This run uses the ASAP7 PDK with modified .lib files. The gates' delay, capacitance and power values were changed, so the results differ from those of the original ASAP7. The other PDK files (.lef, .gds, wire RC) are unchanged.

## src/rtl/uv_bus_pkg.sv

```systemverilog
// Shared definitions for the uv_bus fabric blocks.
//   - excp_e / EXCP_*: 2-bit response exception encodings carried on *_rsp_excp.
//   - MID_W: width of a master ID as tracked by the 2x1 arbiter's ID queue.
package uv_bus_pkg;

  typedef enum logic [1:0] {
    EXCP_NONE      = 2'b00,
    EXCP_ACC_FAULT = 2'b01,
    EXCP_MISALIGN  = 2'b10,
    EXCP_PAGE_FLT  = 2'b11
  } excp_e;

  localparam int MID_W = 1;

endpackage

```

## src/rtl/uv_bus_arb_idq.sv

```systemverilog
// In-order ID FIFO: remembers which master issued each outstanding request
// so responses can be routed back in issue order.
// Ports:
//   clk, rst_n   clock, asynchronous active-low reset
//   push/push_id enqueue an ID (ignored when full)
//   pop          dequeue the head (ignored when empty)
//   head_id      oldest ID (meaningful only when !empty)
//   full/empty   occupancy flags
module uv_bus_arb_idq #(
  parameter int WIDTH = 1,
  parameter int DEPTH = 4
) (
  input  logic             clk,
  input  logic             rst_n,
  input  logic             push,
  input  logic [WIDTH-1:0] push_id,
  input  logic             pop,
  output logic [WIDTH-1:0] head_id,
  output logic             full,
  output logic             empty
);

  localparam int PW = $clog2(DEPTH);
  localparam int CW = PW + 1;

  logic [WIDTH-1:0] mem_q [DEPTH];
  logic [PW-1:0]    wr_ptr_q, wr_ptr_d;
  logic [PW-1:0]    rd_ptr_q, rd_ptr_d;
  logic [CW-1:0]    cnt_q, cnt_d;
  logic             do_push, do_pop;

  assign full    = (cnt_q == CW'(DEPTH));
  assign empty   = (cnt_q == '0);
  assign head_id = mem_q[rd_ptr_q];
  assign do_push = push & ~full;
  assign do_pop  = pop & ~empty;

  // DEPTH is a power of two, so pointer overflow is the modulo wrap.
  always_comb begin
    wr_ptr_d = wr_ptr_q;
    rd_ptr_d = rd_ptr_q;
    cnt_d    = cnt_q;
    if (do_push) wr_ptr_d = wr_ptr_q + PW'(1);
    if (do_pop)  rd_ptr_d = rd_ptr_q + PW'(1);
    case ({do_push, do_pop})
      2'b10:   cnt_d = cnt_q + CW'(1);
      2'b01:   cnt_d = cnt_q - CW'(1);
      default: cnt_d = cnt_q;
    endcase
  end

  always_ff @(posedge clk or negedge rst_n) begin
    if (!rst_n) begin
      wr_ptr_q <= '0;
      rd_ptr_q <= '0;
      cnt_q    <= '0;
    end else begin
      wr_ptr_q <= wr_ptr_d;
      rd_ptr_q <= rd_ptr_d;
      cnt_q    <= cnt_d;
    end
  end

  // Storage needs no reset: entries are only read once written.
  always_ff @(posedge clk) begin
    if (do_push) mem_q[wr_ptr_q] <= push_id;
  end

endmodule

```

## src/rtl/uv_bus_arb_2x1.sv

```systemverilog
// Two-master to one-port bus arbiter. Round-robin grant with locking while a
// granted request stalls; an in-order ID queue routes each response back to
// its issuer. Request/response paths are combinational.
// Ports:
//   clk, rst_n          clock, asynchronous active-low reset
//   mst{0,1}_req_*      request channel from each master (vld/rdy/read/addr/mask/data)
//   mst{0,1}_rsp_*      response channel to each master (vld/rdy/excp/data)
//   slv_req_*           request channel to the fabric master port
//   slv_rsp_*           response channel from the fabric
module uv_bus_arb_2x1
  import uv_bus_pkg::*;
#(
  parameter int ALEN     = 32,
  parameter int DLEN     = 32,
  parameter int MLEN     = DLEN / 8,
  parameter int OSTD_NUM = 4
) (
  input  logic            clk,
  input  logic            rst_n,
  input  logic            mst0_req_vld,
  output logic            mst0_req_rdy,
  input  logic            mst0_req_read,
  input  logic [ALEN-1:0] mst0_req_addr,
  input  logic [MLEN-1:0] mst0_req_mask,
  input  logic [DLEN-1:0] mst0_req_data,
  output logic            mst0_rsp_vld,
  input  logic            mst0_rsp_rdy,
  output logic [1:0]      mst0_rsp_excp,
  output logic [DLEN-1:0] mst0_rsp_data,
  input  logic            mst1_req_vld,
  output logic            mst1_req_rdy,
  input  logic            mst1_req_read,
  input  logic [ALEN-1:0] mst1_req_addr,
  input  logic [MLEN-1:0] mst1_req_mask,
  input  logic [DLEN-1:0] mst1_req_data,
  output logic            mst1_rsp_vld,
  input  logic            mst1_rsp_rdy,
  output logic [1:0]      mst1_rsp_excp,
  output logic [DLEN-1:0] mst1_rsp_data,
  output logic            slv_req_vld,
  input  logic            slv_req_rdy,
  output logic            slv_req_read,
  output logic [ALEN-1:0] slv_req_addr,
  output logic [MLEN-1:0] slv_req_mask,
  output logic [DLEN-1:0] slv_req_data,
  input  logic            slv_rsp_vld,
  output logic            slv_rsp_rdy,
  input  logic [1:0]      slv_rsp_excp,
  input  logic [DLEN-1:0] slv_rsp_data
);

  logic             rr_ptr_q, rr_ptr_d;
  logic             lock_vld_q, lock_vld_d;
  logic             lock_id_q, lock_id_d;
  logic             gnt;
  logic             req_hs, rsp_pop;
  logic             q_full, q_empty;
  logic [MID_W-1:0] head;
  logic             route0, route1;

  // A stalled grant is held so the fabric sees a stable request.
  always_comb begin
    gnt = 1'b0;
    if (lock_vld_q)                      gnt = lock_id_q;
    else if (mst0_req_vld & mst1_req_vld) gnt = rr_ptr_q;
    else                                  gnt = mst1_req_vld;
  end

  assign slv_req_vld  = (gnt ? mst1_req_vld : mst0_req_vld) & ~q_full;
  assign slv_req_read = gnt ? mst1_req_read : mst0_req_read;
  assign slv_req_addr = gnt ? mst1_req_addr : mst0_req_addr;
  assign slv_req_mask = gnt ? mst1_req_mask : mst0_req_mask;
  assign slv_req_data = gnt ? mst1_req_data : mst0_req_data;
  assign mst0_req_rdy = ~gnt & slv_req_rdy & ~q_full;
  assign mst1_req_rdy =  gnt & slv_req_rdy & ~q_full;
  assign req_hs       = slv_req_vld & slv_req_rdy;

  // Responses with an empty queue are spurious: accept and drop them.
  assign route0        = ~q_empty & (head == MID_W'(0));
  assign route1        = ~q_empty & (head == MID_W'(1));
  assign mst0_rsp_vld  = route0 & slv_rsp_vld;
  assign mst1_rsp_vld  = route1 & slv_rsp_vld;
  assign mst0_rsp_excp = route0 ? slv_rsp_excp : 2'b00;
  assign mst1_rsp_excp = route1 ? slv_rsp_excp : 2'b00;
  assign mst0_rsp_data = route0 ? slv_rsp_data : '0;
  assign mst1_rsp_data = route1 ? slv_rsp_data : '0;
  assign slv_rsp_rdy   = q_empty | (route0 & mst0_rsp_rdy) | (route1 & mst1_rsp_rdy);
  assign rsp_pop       = slv_rsp_vld & slv_rsp_rdy & ~q_empty;

  always_comb begin
    rr_ptr_d   = rr_ptr_q;
    lock_vld_d = lock_vld_q;
    lock_id_d  = lock_id_q;
    if (req_hs) begin
      rr_ptr_d   = ~gnt;
      lock_vld_d = 1'b0;
    end else if (slv_req_vld) begin
      lock_vld_d = 1'b1;
      lock_id_d  = gnt;
    end
  end

  always_ff @(posedge clk or negedge rst_n) begin
    if (!rst_n) begin
      rr_ptr_q   <= 1'b0;
      lock_vld_q <= 1'b0;
      lock_id_q  <= 1'b0;
    end else begin
      rr_ptr_q   <= rr_ptr_d;
      lock_vld_q <= lock_vld_d;
      lock_id_q  <= lock_id_d;
    end
  end

  uv_bus_arb_idq #(
    .WIDTH (MID_W),
    .DEPTH (OSTD_NUM)
  ) u_idq (
    .clk     (clk),
    .rst_n   (rst_n),
    .push    (req_hs),
    .push_id (gnt),
    .pop     (rsp_pop),
    .head_id (head),
    .full    (q_full),
    .empty   (q_empty)
  );

endmodule

```

## config.mk

```make
export PLATFORM = asap7
export DESIGN_NAME = uv_bus_arb_2x1
export DESIGN_NICKNAME = d
export VERILOG_FILES = /design/src/rtl/uv_bus_pkg.sv /design/src/rtl/uv_bus_arb_idq.sv /design/src/rtl/uv_bus_arb_2x1.sv
export SDC_FILE = /design/constraint.sdc
export NUM_CORES = 1
export LEC_CHECK = 0
export ABC_AREA = 1
export BUFFER_PORTS_ARGS = -buffer_cell BUFx2_ASAP7_75t_R
export CAP_MARGIN = 20
export CORE_MARGIN = 1.2
export CORE_UTILIZATION = 38
export CORNER = TC
export DETAILED_ROUTE_END_ITERATION = 16
export PLACE_DENSITY = 0.82
export SLEW_MARGIN = 20
export SYNTH_ARGS = -nofsm -noshare
export SYNTH_HDL_FRONTEND = slang
export SYNTH_SLANG_ARGS = --single-unit
export TC_NLDM_LIB_FILES = /design/modified/asap7sc7p5t_AO_RVT_TT_nldm_211120.lib /design/modified/asap7sc7p5t_INVBUF_RVT_TT_nldm_220122.lib /design/modified/asap7sc7p5t_OA_RVT_TT_nldm_211120.lib /design/modified/asap7sc7p5t_SIMPLE_RVT_TT_nldm_211120.lib /design/modified/asap7sc7p5t_SEQ_RVT_TT_nldm_220123.lib
```

## constraint.sdc

```tcl
# times in ps, capacitances in fF
create_clock -name clk -period 300 [get_ports clk]
set_input_delay 30 -clock clk [delete_from_list [all_inputs] [get_ports clk]]
set_output_delay 30 -clock clk [all_outputs]
set_load 2 [all_outputs]
```

## asap7_excerpts/config.mk

```make
# Excerpt of asap7/config.mk
# The design's config.mk overrides what is set with ?=.
export DONT_USE_CELLS          = *x1p*_ASAP7* *xp*_ASAP7*
export DONT_USE_CELLS          += SDF* ICG*
export IO_PLACER_H             ?= M4
export IO_PLACER_V             ?= M5
export MIN_ROUTING_LAYER       ?= M2
export MIN_CLK_ROUTING_LAYER   ?= M4
export MAX_ROUTING_LAYER       ?= M7
```

## asap7_excerpts/tech.lef

```lef
# Excerpt of asap7/lef/asap7_tech_1x_201209.lef
LAYER M2
  TYPE ROUTING ;
  DIRECTION HORIZONTAL ;
  WIDTH 0.018 ;
  PITCH 0.045 0.036 ;
END M2
LAYER M3
  TYPE ROUTING ;
  DIRECTION VERTICAL ;
  PITCH 0.036 ;
  WIDTH 0.018 ;
END M3
LAYER M4
  TYPE ROUTING ;
  DIRECTION HORIZONTAL ;
  PITCH 0.048 ;
  WIDTH 0.024 ;
END M4
LAYER M5
  TYPE ROUTING ;
  DIRECTION VERTICAL ;
  PITCH 0.048 ;
  WIDTH 0.024 ;
END M5
LAYER M6
  TYPE ROUTING ;
  DIRECTION HORIZONTAL ;
  PITCH 0.064 ;
  WIDTH 0.032 ;
END M6
LAYER M7
  TYPE ROUTING ;
  DIRECTION VERTICAL ;
  PITCH 0.064 ;
  WIDTH 0.032 ;
  TYPE ROUTING ;
  DIRECTION VERTICAL ;
END M7
# Excerpt of asap7/lef/asap7sc7p5t_28_R_1x_220121a.lef
SITE asap7sc7p5t
  CLASS CORE ;
  SIZE 0.054 BY 0.270 ;
END asap7sc7p5t
```

## asap7_excerpts/setRC.tcl

```tcl
# Excerpt of asap7/setRC.tcl
# kohm/um and fF/um, for estimates until the routed wires are extracted.
set_layer_rc -layer M2 -resistance 4.62311E-02 -capacitance 1.84542E-01
set_layer_rc -layer M3 -resistance 3.63251E-02 -capacitance 1.53955E-01
set_layer_rc -layer M4 -resistance 2.03083E-02 -capacitance 1.89434E-01
set_layer_rc -layer M5 -resistance 1.93005E-02 -capacitance 1.71593E-01
set_layer_rc -layer M6 -resistance 1.18619E-02 -capacitance 1.76146E-01
set_layer_rc -layer M7 -resistance 1.25311E-02 -capacitance 1.47030E-01
set_wire_rc -signal -resistance 3.23151E-02 -capacitance 1.73323E-01
set_wire_rc -clock -resistance 5.13971E-02 -capacitance 1.44549E-01
```

## asap7_excerpts/modified/cells.lib

```liberty
/* Modified .lib (not the original ASAP7 values) */
/* An excerpt, not the whole library; the values are the modified ones that the flow read. Cells:
   for some kinds of gate, the type with the most instances after synthesis of run 1. It also covers
   part of the worst setup path after synthesis of run 1. Delay tables are given for some arcs of
   that path, cut to the rows and columns near its slews and loads. Further tables are examples,
   with their first few index points only. All files have the units and conditions of the first.
   Other cells, attributes and tables are omitted. */
/* /design/modified/asap7sc7p5t_AO_RVT_TT_nldm_211120.lib (modified) */
library (asap7sc7p5t_AO_RVT_TT_nldm_211120) {
  delay_model : table_lookup;
  capacitive_load_unit (1,ff);
  leakage_power_unit : "1pW";
  time_unit : "1ps";
  voltage_unit : "1V";
  nom_voltage : 0.7;
  lu_table_template (delay_template_7x7_x1) {
    variable_1 : input_net_transition;
    variable_2 : total_output_net_capacitance;
  }
  power_lut_template (power_template_7x7_x1) {
    variable_1 : input_transition_time;
    variable_2 : total_output_net_capacitance;
  }
  cell (AO21x1_ASAP7_75t_R) {
    area : 0.08748;
    leakage_power () {
      value : 110.413;
    }
    pin (Y) {
      direction : output;
      function : "(A1 * A2) + (B)";
      timing () {
        related_pin : "A1";
        timing_sense : positive_unate;
        timing_type : combinational;
        cell_rise (delay_template_7x7_x1) {
          index_1 ("5, 10, 20");
          index_2 ("0.72, 1.44");
          values ( \
            "14.9774, 17.917", \
            "15.9726, 18.9108", \
            "17.8006, 20.742" \
          );
        }
      }
      internal_power () {
        related_pin : "B";
        when : "(!A1 * !A2)";
        rise_power (power_template_7x7_x1) {
          index_1 ("5, 10, 20");
          index_2 ("0.72, 1.44, 2.88");
          values ( \
            "0.100061, 0.104075, 0.107361", \
            "0.0959429, 0.0997296, 0.103136", \
            "0.0919076, 0.0950991, 0.099398" \
          );
        }
      }
    }
    pin (A1) {
      direction : input;
      capacitance : 0.811796;
    }
    pin (A2) {
      direction : input;
      capacitance : 0.832229;
    }
    pin (B) {
      direction : input;
      capacitance : 0.833276;
    }
  }
}
/* /design/modified/asap7sc7p5t_INVBUF_RVT_TT_nldm_220122.lib (modified) */
library (asap7sc7p5t_INVBUF_RVT_TT_nldm_211120) {
  lu_table_template (delay_template_7x7_x1) {
    variable_1 : input_net_transition;
    variable_2 : total_output_net_capacitance;
  }
  cell (BUFx2_ASAP7_75t_R) {
    area : 0.0729;
    leakage_power () {
      value : 106.412;
    }
    pin (Y) {
      direction : output;
      function : "A";
    }
    pin (A) {
      direction : input;
      capacitance : 0.694563;
    }
  }
  cell (BUFx4f_ASAP7_75t_R) {
    area : 0.11664;
    pin (Y) {
      direction : output;
      function : "A";
      timing () {
        related_pin : "A";
        timing_sense : positive_unate;
        timing_type : combinational;
        cell_rise (delay_template_7x7_x1) {
          index_1 ("20, 40, 80");
          index_2 ("2.88, 5.76, 11.52");
          values ( \
            "23.8057, 27.453, 34.1268", \
            "29.4753, 33.237, 39.9957", \
            "37.262, 41.1023, 47.864" \
          );
        }
      }
    }
    pin (A) {
      direction : input;
      capacitance : 1.30545;
    }
  }
  cell (INVx1_ASAP7_75t_R) {
    area : 0.04374;
    leakage_power () {
      value : 31.2069;
    }
    pin (Y) {
      direction : output;
      function : "!A";
    }
    pin (A) {
      direction : input;
      capacitance : 0.743914;
    }
  }
  cell (INVx2_ASAP7_75t_R) {
    area : 0.05832;
    pin (Y) {
      direction : output;
      function : "!A";
      timing () {
        related_pin : "A";
        timing_sense : negative_unate;
        timing_type : combinational;
        cell_rise (delay_template_7x7_x1) {
          index_1 ("5, 10, 20");
          index_2 ("1.44, 2.88");
          values ( \
            "3.83115, 5.5547", \
            "4.88482, 6.60057", \
            "6.53171, 8.74333" \
          );
        }
      }
    }
    pin (A) {
      direction : input;
      capacitance : 1.43137;
    }
  }
}
/* /design/modified/asap7sc7p5t_OA_RVT_TT_nldm_211120.lib (modified) */
library (asap7sc7p5t_OA_RVT_TT_nldm_211120) {
  lu_table_template (delay_template_7x7_x1) {
    variable_1 : input_net_transition;
    variable_2 : total_output_net_capacitance;
  }
  cell (OA21x2_ASAP7_75t_R) {
    area : 0.10206;
    leakage_power () {
      value : 81.7981;
    }
    pin (Y) {
      direction : output;
      function : "(A1 * B) + (A2 * B)";
      timing () {
        related_pin : "A1";
        timing_sense : positive_unate;
        timing_type : combinational;
        cell_rise (delay_template_7x7_x1) {
          index_1 ("5, 10");
          index_2 ("1.44, 2.88, 5.76");
          values ( \
            "23.5591, 27.6782, 34.8276", \
            "25.2578, 29.3741, 36.5147" \
          );
        }
      }
    }
    pin (A1) {
      direction : input;
      capacitance : 0.610152;
    }
    pin (A2) {
      direction : input;
      capacitance : 0.64338;
    }
    pin (B) {
      direction : input;
      capacitance : 0.629919;
    }
  }
}
/* /design/modified/asap7sc7p5t_SIMPLE_RVT_TT_nldm_211120.lib (modified) */
library (asap7sc7p5t_SIMPLE_RVT_TT_nldm_211120) {
  lu_table_template (delay_template_7x7_x1) {
    variable_1 : input_net_transition;
    variable_2 : total_output_net_capacitance;
  }
  power_lut_template (power_template_7x7_x1) {
    variable_1 : input_transition_time;
    variable_2 : total_output_net_capacitance;
  }
  cell (AND2x2_ASAP7_75t_R) {
    area : 0.08748;
    leakage_power () {
      value : 95.863;
    }
    pin (Y) {
      direction : output;
      function : "(A * B)";
      internal_power () {
        related_pin : "B";
        rise_power (power_template_7x7_x1) {
          index_1 ("5, 10");
          index_2 ("1.44, 2.88");
          values ( \
            "0.206614, 0.215968", \
            "0.202624, 0.211875" \
          );
        }
      }
    }
    pin (A) {
      direction : input;
      capacitance : 0.686323;
    }
    pin (B) {
      direction : input;
      capacitance : 0.747377;
    }
  }
  cell (AND3x2_ASAP7_75t_R) {
    area : 0.10206;
    pin (Y) {
      direction : output;
      function : "(A * B * C)";
      timing () {
        related_pin : "C";
        timing_sense : positive_unate;
        timing_type : combinational;
        cell_rise (delay_template_7x7_x1) {
          index_1 ("20, 40");
          index_2 ("2.88, 5.76, 11.52");
          values ( \
            "23.7517, 28.4631, 36.7174", \
            "25.9145, 30.6341, 38.9084" \
          );
        }
      }
    }
    pin (A) {
      direction : input;
      capacitance : 0.83845;
    }
    pin (B) {
      direction : input;
      capacitance : 0.782143;
    }
    pin (C) {
      direction : input;
      capacitance : 0.829442;
    }
  }
  cell (NAND2x1_ASAP7_75t_R) {
    area : 0.08748;
    leakage_power () {
      value : 70.2513;
    }
    pin (Y) {
      direction : output;
      function : "(!A) + (!B)";
      timing () {
        related_pin : "B";
        timing_sense : negative_unate;
        timing_type : combinational;
        cell_fall (delay_template_7x7_x1) {
          index_1 ("20, 40");
          index_2 ("0.72, 1.44, 2.88");
          values ( \
            "7.0489, 9.04507, 12.2445", \
            "8.90355, 11.6604, 15.9853" \
          );
        }
      }
      internal_power () {
        related_pin : "B";
        rise_power (power_template_7x7_x1) {
          index_1 ("5, 10, 20");
          index_2 ("0.72, 1.44");
          values ( \
            "0.215223, 0.223785", \
            "0.206756, 0.213464", \
            "0.19838, 0.203484" \
          );
        }
      }
    }
    pin (A) {
      direction : input;
      capacitance : 0.990183;
    }
    pin (B) {
      direction : input;
      capacitance : 0.990331;
    }
  }
  cell (NOR2x1_ASAP7_75t_R) {
    area : 0.08748;
    leakage_power () {
      value : 70.574;
    }
    pin (Y) {
      direction : output;
      function : "(!A * !B)";
      timing () {
        related_pin : "A";
        timing_sense : negative_unate;
        timing_type : combinational;
        cell_rise (delay_template_7x7_x1) {
          index_1 ("5, 10, 20");
          index_2 ("0.72, 1.44");
          values ( \
            "8.45149, 11.0064", \
            "9.82071, 12.3957", \
            "11.9946, 14.86" \
          );
        }
      }
    }
    pin (A) {
      direction : input;
      capacitance : 1.30177;
    }
    pin (B) {
      direction : input;
      capacitance : 1.32233;
    }
  }
  cell (OR4x1_ASAP7_75t_R) {
    area : 0.10206;
    leakage_power () {
      value : 48.8548;
    }
    pin (Y) {
      direction : output;
      function : "(A) + (B) + (C) + (D)";
      timing () {
        related_pin : "A";
        timing_sense : positive_unate;
        timing_type : combinational;
        cell_rise (delay_template_7x7_x1) {
          index_1 ("5, 10, 20");
          index_2 ("0.72, 1.44");
          values ( \
            "9.98741, 12.256", \
            "11.2416, 13.4995", \
            "13.3987, 15.6579" \
          );
        }
      }
    }
    pin (A) {
      direction : input;
      capacitance : 0.810798;
    }
    pin (B) {
      direction : input;
      capacitance : 0.750523;
    }
    pin (C) {
      direction : input;
      capacitance : 0.744977;
    }
    pin (D) {
      direction : input;
      capacitance : 0.771436;
    }
  }
  cell (TIEHIx1_ASAP7_75t_R) {
    area : 0.04374;
    leakage_power () {
      value : 0.63132;
    }
    pin (H) {
      direction : output;
      function : "1";
    }
  }
  cell (XOR2x2_ASAP7_75t_R) {
    area : 0.16038;
    leakage_power () {
      value : 193.829;
    }
    pin (Y) {
      direction : output;
      function : "(A * !B) + (!A * B)";
      timing () {
        related_pin : "A";
        timing_sense : positive_unate;
        timing_type : combinational;
        when : "!B";
        cell_rise (delay_template_7x7_x1) {
          index_1 ("5, 10, 20");
          index_2 ("1.44, 2.88, 5.76");
          values ( \
            "17.246, 20.1708, 25.1835", \
            "18.1491, 21.072, 26.0846", \
            "19.8237, 22.7329, 27.7281" \
          );
        }
      }
    }
    pin (A) {
      direction : input;
      capacitance : 1.28917;
    }
    pin (B) {
      direction : input;
      capacitance : 1.36084;
    }
  }
}
/* /design/modified/asap7sc7p5t_SEQ_RVT_TT_nldm_220123.lib (modified) */
library (asap7sc7p5t_SEQ_RVT_TT_nldm_220123) {
  lu_table_template (delay_template_7x7) {
    variable_1 : input_net_transition;
    variable_2 : total_output_net_capacitance;
  }
  cell (DFFASRHQNx1_ASAP7_75t_R) {
    area : 0.37908;
    leakage_power () {
      value : 236.615;
    }
    pin (QN) {
      direction : output;
      function : "IQN";
      timing () {
        related_pin : "CLK";
        timing_sense : non_unate;
        timing_type : rising_edge;
        cell_fall (delay_template_7x7) {
          index_1 ("5, 10");
          index_2 ("5.76, 11.52");
          values ( \
            "66.1291, 83.8532", \
            "67.5471, 85.2751" \
          );
        }
      }
    }
    pin (CLK) {
      direction : input;
      capacitance : 0.694349;
    }
    pin (D) {
      direction : input;
      capacitance : 0.842519;
    }
    pin (RESETN) {
      direction : input;
      capacitance : 1.10968;
    }
    pin (SETN) {
      direction : input;
      capacitance : 1.61918;
    }
    ff (IQN,IQNN) {
      clear : "!SETN";
      clocked_on : "CLK";
      next_state : "!D";
      preset : "!RESETN";
    }
  }
}
```

Results with the modified .lib:
# Yosys cells after proc, flatten, opt, wreduce, memory -nomap -nowiden
# Memories as Yosys holds them, arrays and structs flattened.
# Cells that the tools add are included.
# op_classes
addsub	4
n_eq_ne	3
mux	16
bitwise_logic	24
n_reduce_logical	4
# op_table
op	count
32-bit two-way mux	4
1-bit AND	17
1-bit two-way mux	8
3-bit case mux with 2 select lines	1
1-bit NOT	5
2-bit by 1-bit adder with 2-bit output (second input constant)	2
2-bit two-way mux	2
4-bit two-way mux	1
2-bit nonzero test	2
3-bit by 1-bit adder with 3-bit output (second input constant)	1
3-bit == test (second input constant)	1
3-bit logical NOT	1
3-bit by 1-bit subtractor with 3-bit output (second input constant)	1
2-bit by 1-bit == test with 1-bit output (second input constant)	1
2-bit == test (second input constant)	1
1-bit bitwise OR	2
2-bit AND reduction	1
# totals
regBits	10
ramBits	4
in_bits	180
out_inout_bits	143
elab_cells	58
memories	1
# mem_list
name	depth	width	rd	rd_ports_with_merged_regs	wr	line	rtl
u_idq.mem_q	4	1	1	0	1	uv_bus_arb_idq.sv:26	logic [WIDTH-1:0] mem_q [DEPTH];

# Longest topological paths before layout
# Gate-level depths: netlist of run 1.
# logic_depth
ltp_word	11
ltp_mapped	12
mapped_depth_nobuf	12

# By module
# Synthesis of run 1 repeated with hierarchy kept, for this count alone.
# unflattened
hier_cells	395
area_unflattened_um2	38.520
# modules_own_cells
module	n_inst	cells_each	area_per_inst_um2	seq_area_each_um2
uv_bus_arb_2x1	1	313	27.819	1.137
uv_bus_arb_idq	1	82	10.702	3.820

# Least setup slack after synthesis of run 1
# Ideal clock, no wire load.
# synth_timing
path_kind	register to output
start	register u_idq.cnt_q[0]
end	output port mst1_rsp_data[0]
arrival_ps	198.0
required_time_ps	270.0
path_slack_ps	72.0
path_stages_with_launch	8
path_buffers	2
cell_sequence	DFFASRHQNx1 > AND3x1 > INVx2 > BUFx6f > AND3x2 > BUFx4f > NAND2x1 > INVx1
# synth_via
elab_chain_cells	4
# synth_lines
element	line	rtl
from (decl)	uv_bus_arb_idq.sv:29	logic [CW-1:0] cnt_q, cnt_d;
from (signal assigned)	uv_bus_arb_idq.sv:60	cnt_q <= cnt_d;
3-bit logical NOT	uv_bus_arb_idq.sv:33	assign empty = (cnt_q == '0);
1-bit NOT	uv_bus_arb_2x1.sv:80	assign route1 = ~q_empty & (head == MID_W'(1));
1-bit AND	uv_bus_arb_2x1.sv:80	
32-bit two-way mux	uv_bus_arb_2x1.sv:86	assign mst1_rsp_data = route1 ? slv_rsp_data : '0;
to (decl)	uv_bus_arb_2x1.sv:39	output logic [DLEN-1:0] mst1_rsp_data,
# No other way between the ends.

# Worst setup path after layout of run 1
# layout_timing
start	register lock_vld_q
end	output port slv_req_data[16]
# layout_via
elab_chain_cells	2
# layout_lines
element	line	rtl
from (decl)	uv_bus_arb_2x1.sv:53	logic lock_vld_q, lock_vld_d;
from (signal assigned)	uv_bus_arb_2x1.sv:110	lock_vld_q <= lock_vld_d;
1-bit two-way mux	uv_bus_arb_2x1.sv:64	if (lock_vld_q) gnt = lock_id_q;
32-bit two-way mux	uv_bus_arb_2x1.sv:73	assign slv_req_data = gnt ? mst1_req_data : mst0_req_data;
to (decl)	uv_bus_arb_2x1.sv:45	output logic [DLEN-1:0] slv_req_data,
# No other way between the ends.

# The excerpt's cells in the synthesized netlist of run 1
# synth_cell_usage
cell_type	count	area_um2
AO21x1	72	6.299
AND2x2	70	6.124
NAND2x1	66	5.774
INVx1	54	2.362
DFFASRHQNx1	10	3.791
BUFx2	10	0.729
INVx2	6	0.350
XOR2x2	4	0.642
OR4x1	3	0.306
NOR2x1	3	0.262
OA21x2	2	0.204
BUFx4f	1	0.117
AND3x2	1	0.102
TIEHIx1	1	0.044
other types (14)	83	11.664
all cells	386	38.768

# Cell delays on the worst setup path before layout of run 1
# Ideal clock, no wire load.
# synth_launch
path_kind	register to output
launch_clock_arrival_ps	0.0
# synth_arcs
cell_type	pins	edges	in_slew_ps	output_load_fF	arc_delay_ps
DFFASRHQNx1	CLK -> QN	rise -> fall	0.0	6.11	65.8
AND3x1	A -> Y	fall -> fall	48.1	1.43	18.5
INVx2	A -> Y	fall -> rise	9.3	2.55	6.1
BUFx6f	A -> Y	rise -> rise	7.9	10.82	24.3
AND3x2	C -> Y	rise -> rise	22.3	8.39	32.5
BUFx4f	A -> Y	rise -> rise	29.6	9.89	35.1
NAND2x1	B -> Y	rise -> fall	28.8	0.74	7.9
INVx1	A -> Y	fall -> rise	9.0	2.00	8.0
# synth_path_end
arrival_ps	198.0
required_time_ps	270.0
path_slack_ps	72.0

Results with the modified .lib:
==> run summary, run 1 <==
Status -> finished with violations
Failing checks -> setup timing
Netlist Area Pre-Place -> 38.8 um^2
Tcrit/Tclk final -> 102%
HPWL after detailed placement -> 1.38 mm
Die W -> 12.5 um
Clock H-tree levels -> 1
Root Driver -> BUFx2
Power per Cell Area -> 26600 mW/mm^2
NetSw -> 0.952 mW
Hold WS -> 1.68 ps
Top-area cell type share of the netlist area -> 16.2%
R2R Path Start -> u_idq.rd_ptr_q[1]
Syn Inst Count -> 386
Crit. End Element -> output pin
Final min period -> 306 ps
Type of the worst min-delay path -> input pin to async pin
Register area share after synthesis -> 12.8%
Arr. time, crit path -> 276 ps
Residual DRC -> 0
# IOs -> 323
M4 Use GR -> 7.95%
Crit path to -> slv_req_data[16]
Worst-case clock buffer depth -> 2
Total CTS buffers -> 3
Placed cell count -> 773
CP peak stage delay -> 58 ps
Skew-Pair Late Insertion Delay -> 53 ps
Worst R2R Path Depth -> 11
Worst Path Max Fanout -> 21
CP Depth -> 7
Crit path launch -> lock_vld_q
CORE AREA -> 97.6 um^2
Seq cells post-synth -> 14
Slowest cell on the critical path -> DFFASRHQNx1
DR iter-0 viols -> 85
Antenna Nets Post-Route -> 0
Total grt overflow -> 0
Hold violation count in the final report -> 0
# rows -> 36
Setup-failing EPs final -> 20
Vias/cell -> 5.88
Ys Warns -> 1
Die area -> 156 um^2
Combinational share of power -> 91.8%
Pin slew with the least headroom to its limit -> 80.8 ps
Largest net degree at the start of global routing -> 35
Most used DFF post-synth -> DFFASRHQNx1
Fraction of layout cells with a size suffix above 1 -> 62.3%
Family with the most delay on the worst path -> buffers and inverters
Nets -> 905
P&R area growth vs syn -> 72.4%
Fin worst setup slack -> -6.40 ps
Total power -> 1.78 mW
Max VDD drop -> 13.7 mV
Synth top area cells -> AO21x1 (16%), AND2x2 (16%), NAND2x1 (15%), DFFASRHQNx1 (9.8%), AND3x1 (8.6%)
Buf/Inv on CP -> 2
First-pass GRT wire length -> 2.28 mm
Synth area leader -> AO21x1
Max-cap viol count -> 0
Wl on M2 -> 455 um
Seq pwr share -> 6.2%
Lkg Pwr -> 46.4 nW
Netlist cell types -> 28
DP Area -> 62.3 um^2
Clock share of power -> 1.9%
WL/cell -> 1.99 um
RSZ-0062 raised after global routing -> yes
Die height -> 12.5 um
Number of global-route vias before repair -> 4593
Clock sink count -> 14
Mean Syn Cell Area -> 0.100 um^2
Ys async rst share -> 71.4%
GR peak layer -> M2
Starting density of the core -> 39.7%
Critical path required time -> 270 ps
GRT M3 Usage -> 20.3%
Crit start category -> flip-flop
Via count -> 4679
Critical path class -> flip-flop to output pin
Critical path cell sequence -> NAND2x1 -> AO21x2 -> NAND2x2 -> BUFx6f -> AND2x2 -> AO21x1 -> BUFx2
Slew margin rel. -> 74.7%
Clock slew at reported path FFs -> 39 ps
Switch share -> 53.5%
GR Util M2 -> 21.1%
Worst R2R Setup Slack -> 56 ps
Finished layout cell area -> 66.8 um^2
Layout Skew -> 4.96 ps
Global router's overall resource usage -> 11.3%
Wire length on M4 -> 301 um
Pint -> 0.828 mW
Finished Layout Cells -> 796
IO buf count -> 322
Diodes inserted -> 0
CTS tree -> built
Most frequent cells in the layout -> BUFx2 (283), AO21x1 (72), AND2x2 (69), NAND2x1 (66), INVx1 (54)
Final Max Slew Viols -> 0
FMAX -> 3.26 GHz
M3 WL -> 621 um
Routability cong. -> 0.589
Capturing point of the worst reg2reg path -> u_idq.cnt_q[0]
Most common cell after layout, fill and taps aside -> BUFx2
Total Wirelength -> 1.58 mm
Total iterations of the first detailed-routing run -> 2
[power groups by stage]
stage,sequential (mW),combinational (mW),clock (mW)
2_1_floorplan,0.116,1.11,0
3_3_place_gp,0.120,1.42,0
3_5_place_dp,0.120,1.43,0
4_1_cts,0.117,1.54,0.0350
5_1_grt,0.114,1.70,0.0371
6_report,0.111,1.63,0.0344
[logic make-up after synthesis]
logic type      share of synthesized area, %
buf+inv                                 16.8
compound gates                          17.3
other cells                            0.113
xor+xnor                                2.11
flops                                   12.8
simple gates                            50.8
[flip-flops by register name, summed over array words and instances, names as in the netlist]
register,cells
lock_vld_q,1
u_idq.cnt_q,3
u_idq.wr_ptr_q,2
u_idq.mem_q,4
rr_ptr_q,1
lock_id_q,1
u_idq.rd_ptr_q,2
[cells in the mapped netlist (6+ instances only)]
library cell  count
AO21x1           72
AND3x1           38
INVx1            54
DFFASRHQNx1      10
NAND2x1          66
INVx2             6
BUFx12f           8
BUFx2            10
AND2x2           70
NAND3x1          10
NAND2x2           6
[worst reg2reg max path: cells and delay by family, from the launching register on]
kind	cells	stage delay, ps
AND/OR/NAND/NOR	7	90
flip-flops	1	74
buffers and inverters	3	52
XOR/XNOR	1	18
[cell type report]
cell class | count | area, um^2
flip-flops and latches | 14 | 4.96
well taps | 72 | 2.10
inverters | 61 | 2.83
fillers | 512 | 30.8
tie cells | 10 | 0.437
clock buffers | 3 | 0.219
clock inverters | 1 | 0.0583
multi-input cells | 284 | 27.4
repair buffers | 351 | 28.8
[how the worst min path moves through the flow]
stage | startpoint | to | slack (ps)
floorplan | rst_n | lock_id_q | 13
global placement | rst_n | u_idq.cnt_q[0] | 47
detailed placement | rst_n | u_idq.cnt_q[0] | 48
CTS | rst_n | u_idq.cnt_q[0] | 3
global route | rst_n | u_idq.cnt_q[0] | 1
finish | rst_n | u_idq.cnt_q[0] | 2
[routing by layer]
metal	vias to the layer above	part of all wire, %
M1	1865	-
M2	2184	29
M3	440	39
M4	190	19
M5	0	13
M6	0	0
M7	-	0
[through the flow]
step | setup slack [ps] | util [%] | setup TNS (ps)
2_1_floorplan | 72.0 | - | 0
3_3_place_gp | 47.9 | 63.8 | 0
3_5_place_dp | 44.4 | 63.8 | 0
4_1_cts | -1.93 | 66.4 | -24.6
5_1_grt | -12.7 | 68.4 | -584
6_report | -6.40 | 68.4 | -62.7
[what timing repair did]
item,4_1_cts,5_1_grt
pin swaps,2,3
hold buffers,1,0
setup buffers,7,5
endpoints found under the hold margin,10,0
setup endpoints to repair,136,133
gates cloned,3,3
resized for setup,22,57
Note: power is estimated with default switching activity, not from simulation.
==> inputs of run 2 (changes only) <==
CTS_BUF_LIST = BUFx16f_ASAP7_75t_R   (was unset)
Results with the modified .lib:
==> run 2 against run 1 <==
  * The flow still finishes with violations (setup timing)
  * Global-route usage decreased by 0.31 points
  * First-iteration DRC count increased by 22%
  * Non-clock buffer count decreased by 15
  * Fmax grew 1.0%
  * Sequential share of layout area is 0.33 points higher
  * Count of clock-buffer cells in the layout is the same
  * Worst hold slack improved by 1.5 ps
  * Critical path type unchanged
  * Largest cell class is now multi-input gates
  * Highest routed layer unchanged
==> run summary, run 2 (same netlist as run 1, synthesis figures left out) <==
Status -> finished with violations
Failing checks -> setup timing
IO buf count -> 322
Via count -> 4592
Total CTS buffers -> 3
Most common cell after layout, fill and taps aside -> BUFx2
Starting density of the core -> 39.7%
Clock H-tree levels -> 1
Critical path class -> flip-flop to output pin
Final Max Slew Viols -> 0
Die height -> 12.5 um
Slew margin rel. -> 69.7%
Vias/cell -> 5.88
Routability cong. -> 0.589
Crit. End Element -> output pin
CTS tree -> built
Finished layout cell area -> 64.0 um^2
Hold buffer count at CTS -> 0
Family with the most delay on the worst path -> buffers and inverters
Total Wirelength -> 1.52 mm
Skew-Pair Late Insertion Delay -> 42 ps
Arr. time, crit path -> 273 ps
Clock slew at reported path FFs -> 11 ps
Die area -> 156 um^2
WL/cell -> 1.94 um
Final min period -> 303 ps
Max-cap viol count -> 0
Multi-input gate area -> 27.3 um^2
CORE AREA -> 97.6 um^2
Hold violation count in the final report -> 0
Layout Skew -> 1.82 ps
CP peak stage delay -> 52 ps
Slowest cell on the critical path -> DFFASRHQNx1
# rows -> 36
Max VDD drop -> 9.77 mV
Total iterations of the first detailed-routing run -> 2
Clock sink count -> 14
Total power -> 1.67 mW
Buf/Inv on CP -> 2
RSZ-0062 raised after global routing -> yes
M3 WL -> 600 um
Number of global-route vias before repair -> 4515
Wire length on M4 -> 288 um
P&R area growth vs syn -> 65.0%
CP Depth -> 7
First-pass GRT wire length -> 2.22 mm
Max reg flops -> 4
Placed cell count -> 773
Global router's overall resource usage -> 11.0%
Setup TNS -> -25.1 ps
Lkg Pwr -> 42.5 nW
Tcrit/Tclk final -> 101%
Fillers -> 542
Antenna Nets Post-Route -> 0
Fraction of layout cells with a size suffix above 1 -> 61.5%
Final core occ -> 65.5%
Die W -> 12.5 um
Worst R2R Path Depth -> 11
Pin slew with the least headroom to its limit -> 96.9 ps
Residual DRC -> 0
Most frequent cells in the layout -> BUFx2 (322), AO21x1 (72), AND2x2 (70), NAND2x1 (66), INVx1 (54)
Critical path required time -> 270 ps
Power per Cell Area -> 26100 mW/mm^2
Worst Path Max Fanout -> 46
Worst-case clock buffer depth -> 2
Setup-failing EPs final -> 16
HPWL after detailed placement -> 1.38 mm
FMAX -> 3.30 GHz
Nets -> 890
Type of the worst min-delay path -> input pin to async pin
Biggest register -> u_idq.mem_q
# IOs -> 323
Total grt overflow -> 0
Root Driver -> BUFx16f
Crit start category -> flip-flop
Wl on M2 -> 427 um
Fin worst setup slack -> -3.22 ps
DR iter-0 viols -> 104
Regs by FF count -> u_idq.mem_q: 4 flops, u_idq.cnt_q: 3 flops
Largest net degree at the start of global routing -> 47
Finished Layout Cells -> 781
DP Area -> 62.3 um^2
Register area -> 4.96 um^2
Diodes inserted -> 0
Critical path cell sequence -> NAND2x1 -> AO21x2 -> NAND2x2 -> BUFx10 -> AND2x2 -> AO21x1 -> BUFx2
run 2: changes by cell type in the layout (fill, tap and decap cells not counted), sizes merged:
cell  previous run  this run
BUF            354       339
run 2: cell type report:
type,count,share of cell area [%]
tie cells,10,0.684
clock inverters,1,0.0912
flip-flops and latches,14,7.75
multi-input cells,284,42.6
well taps,72,3.28
repair buffers,336,39.7
inverters,61,4.35
clock buffers,3,1.50
run 2: worst paths after layout:
check | start | end | slack, ps
worst max-delay path | lock_vld_q | slv_req_addr[17] | -3
worst min-delay path | rst_n | u_idq.cnt_q[0] | 3
worst max register to register | u_idq.rd_ptr_q[1] | u_idq.cnt_q[0] | 57
worst min register to register | u_idq.mem_q[2] | u_idq.mem_q[2] | 57
max in group asynchronous | rst_n | u_idq.wr_ptr_q[1] | 280
min in group clk | mst0_rsp_rdy | u_idq.rd_ptr_q[0] | 40
run 2: stage by stage:
step / worst slack, ps / hold slack (ps)
floorplan: 72.0 / 12.6
global placement: 47.9 / 47.4
detailed placement: 44.4 / 47.7
CTS: 0.126 / 3.68
global route: -5.72 / 4.04
finish: -3.22 / 3.20
run 2: worst reg2reg max path, stage delays in order (launching register included):
cell and delay [ps]:
DFFASRHQNx1 67, INVx2 15, NAND2x1 9, NAND3x1 15
NAND2x2 15, BUFx3 31, NAND3x2 15, NAND3x2 12
INVx2 10, NAND2x2 9, NAND2x1 13, XNOR2x1 18
run 2: repair_timing:
action | in CTS | in global routing
endpoints found under the setup margin | 0 | 96
gates resized for setup | 0 | 6
hold endpoints to repair | 0 | 0
setup buffers | 0 | 4
run 2: routing by layer:
metal  part of all wire, %  global-route usage (%)  up-vias
M1                       -                       -     1835
M2                      28                    20.6     2136
M3                      39                    19.7      430
M4                      19                    7.74      191
M5                      13                    6.48        0
M6                       0                       0        0
M7                       0                       0        -
run 2: where the power goes:
group / internal, mW / leakage (nW) / switching (mW) / total (mW)
logic: 0.622 / 39.1 / 0.838 / 1.46
registers: 0.0766 / 2.22 / 0.0417 / 0.118
clock network: 0.0582 / 1.23 / 0.0325 / 0.0908
total: 0.756 / 42.5 / 0.912 / 1.67
==> inputs of run 3 (changes only) <==
GPL_ROUTABILITY_DRIVEN = 0   (was unset)
PLACE_DENSITY = 0.83   (was 0.82)
SYNTH_HIERARCHICAL = 1   (was unset)
SYNTH_MINIMUM_KEEP_SIZE = 0   (was unset)
Results with the modified .lib:
==> run 3 against run 2 <==
  * The flow now finishes without violations
  * Final cell count grew 0.77%
  * Setup slack improved by 8.8 ps
  * Routed wire length grew 8.3%
  * Synthesized cell count increased by 2.3%
  * Fmax is 3.0% higher
==> run summary, run 3 <==
HPWL after detailed placement -> 1.46 mm
Diodes inserted -> 0
Arr. time, crit path -> 264 ps
Synth area leader -> AND2x2
Register area -> 4.96 um^2
DP Area -> 62.4 um^2
Residual DRC -> 0
Pint -> 0.738 mW
Total iterations of the first detailed-routing run -> 3
Pin slew with the least headroom to its limit -> 86.4 ps
Nets -> 896
Die W -> 12.5 um
Skew-Pair Late Insertion Delay -> 42 ps
Register area share after synthesis -> 12.9%
Finished layout cell area -> 64.5 um^2
Max-cap viol count -> 0
Netlist Area Pre-Place -> 38.5 um^2
Type of the worst min-delay path -> input pin to async pin
Post-synth top cells -> AND2x2 (73), INVx1 (66), NAND2x1 (62)
Biggest register -> u_idq/mem_q
DR iter-0 viols -> 85
Ys Warns -> 33
Count leader, synth -> AND2x2
IO buf count -> 322
Fraction of layout cells with a size suffix above 1 -> 63.1%
CTS tree -> built
Critical path cell sequence -> INVx1 -> NAND2x1 -> NAND2x2 -> BUFx12f -> AND2x2 -> AO21x1 -> BUFx2
Slew margin rel. -> 73.0%
Crit. End Element -> output pin
Lkg Pwr -> 43.1 nW
Most frequent cells in the layout -> BUFx2 (322), AND2x2 (73), INVx1 (64), NAND2x1 (62), AO21x1 (53)
Total power -> 1.62 mW
Largest net degree at the start of global routing -> 71
Fin worst setup slack -> 5.59 ps
Worst slack, placed -> 27.9 ps
Status -> completed
# rows -> 36
NetSw -> 0.882 mW
FMAX -> 3.40 GHz
Seq pwr share -> 7.0%
Top-area cell type share of the netlist area -> 16.6%
First-pass GRT wire length -> 2.32 mm
Setup TNS -> 0 ps
Fillers -> 571
Tcrit/Tclk final -> 98.1%
Worst Path Max Fanout -> 31
Most common cell after layout, fill and taps aside -> BUFx2
Wl on M2 -> 423 um
Max VDD drop -> 9.50 mV
Number of global-route vias before repair -> 4554
Top Metal Used -> M5
Critical path required time -> 270 ps
Total grt overflow -> 0
Switch share -> 54.5%
Clock sink count -> 14
Multi-input gate area -> 27.3 um^2
CP peak stage delay -> 55 ps
Clock slew at reported path FFs -> 12 ps
Netlist cell types -> 29
Total Wirelength -> 1.65 mm
Vias/cell -> 6.00
Slowest cell on the critical path -> DFFASRHQNx1
Final Max Slew Viols -> 0
Max reg flops -> 4
Combinational share of power -> 87.4%
Die height -> 12.5 um
Crit start category -> flip-flop
Synth top area cells -> AND2x2 (17%), NAND2x1 (14%), AO21x1 (12%), DFFASRHQNx1 (9.8%), AND3x1 (8.2%)
Mean Syn Cell Area -> 0.0975 um^2
Power per Cell Area -> 25100 mW/mm^2
Most used DFF post-synth -> DFFASRHQNx1
Wire length on M4 -> 306 um
Setup-failing EPs final -> 0
Ys async rst share -> 71.4%
Seq cells post-synth -> 14
Via count -> 4724
Clock share of power -> 5.7%
WL/cell -> 2.09 um
Regs by FF count -> u_idq/mem_q: 4 flops, u_idq/cnt_q: 3 flops
P&R area growth vs syn -> 67.5%
Total CTS buffers -> 3
Syn Inst Count -> 395
CORE AREA -> 97.1 um^2
Hold buffer count at CTS -> 0
Starting density of the core -> 39.7%
Final min period -> 294 ps
M3 WL -> 680 um
Critical path class -> flip-flop to output pin
# IOs -> 323
RSZ-0062 raised after global routing -> no
Global router's overall resource usage -> 11.8%
Clock H-tree levels -> 1
Antenna Nets Post-Route -> 0
Worst-case clock buffer depth -> 2
Hold violation count in the final report -> 0
Layout Skew -> 1.88 ps
Root Driver -> BUFx16f
Die area -> 155 um^2
[run 3: cell types whose count changed in the layout (fill, tap and decap cells not counted), moves of 2 or more]
cell     delta
AO21x2     +19
AND2x2      +3
INVx1      +10
AO21x1     -19
OAI21x1     +3
INVx2       -2
AND3x1      -2
NAND2x1     -4
BUFx6f      -3
NAND3x2     -2
OA21x2      -2
[run 3: final cells by class]
cell class,count,area share [%]
clock inverters,1,0.0904
tie cells,10,0.678
repair buffers,334,39.5
multi-input cells,283,42.3
flip-flops and latches,14,7.68
inverters,70,5.04
clock buffers,3,1.49
well taps,72,3.25
[run 3: repair_timing]
item / CTS / global route
pin swaps: 0 / 3
gates cloned: 0 / 1
setup endpoints to repair: 80 / 124
resized for setup: 3 / 11
endpoints found under the hold margin: 0 / 0
setup buffers: 1 / 3
[run 3: worst max-delay path, delay by kind of cell, from the launching register on]
family,cells,cell delay [ps]
flip-flops,1,55
buffers and inverters,3,69
AND/OR/NAND/NOR,3,63
AO/OA/AOI/OAI,1,21
[run 3: stage by stage]
step	hold slack (ps)	utilization, %	instances
6_report	2.77	66.4	787
5_1_grt	3.34	66.4	787
4_1_cts	2.92	65.5	783
3_5_place_dp	47.1	64.2	778
3_3_place_gp	47.2	64.2	778
2_1_floorplan	12.6	-	403
[run 3: final timing paths]
check,end,start,cells after the start,slack (ps)
hold / removal,lock_id_q,rst_n,1,3
setup / recovery,slv_req_addr[13],lock_vld_q,7,6
min in group clk,rr_ptr_q,slv_req_rdy,3,20
max in group asynchronous,u_idq/cnt_q[1],rst_n,1,283
hold reg to reg,u_idq/mem_q[1],u_idq/mem_q[1],3,53
setup reg to reg,u_idq/cnt_q[1],lock_vld_q,15,23
[run 3: per-layer routing]
metal	global-route usage, %	vias to the layer above
M7	0	-
M6	0	0
M5	7.74	0
M4	7.19	224
M3	22.0	474
M2	21.6	2173
M1	-	1853
[run 3: cell families after synthesis]
family | count (synthesis) | synth area share [%]
AOI/OAI and AO/OA | 78 | 18.9
xor gates and xnor gates | 5 | 2.12
buffers and inverters | 96 | 16.0
DFF | 14 | 12.9
other | 2 | 0.227
and+or+nand+nor | 200 | 49.8
[run 3: power groups by stage]
stage | Combinational (mW) | Clock [mW] | Sequential, mW
final | 1.42 | 0.0916 | 0.113
after global routing | 1.48 | 0.0938 | 0.115
after CTS | 1.38 | 0.0920 | 0.113
after detailed placement | 1.36 | 0 | 0.114
after global placement | 1.35 | 0 | 0.113
after floorplan | 1.02 | 0 | 0.113
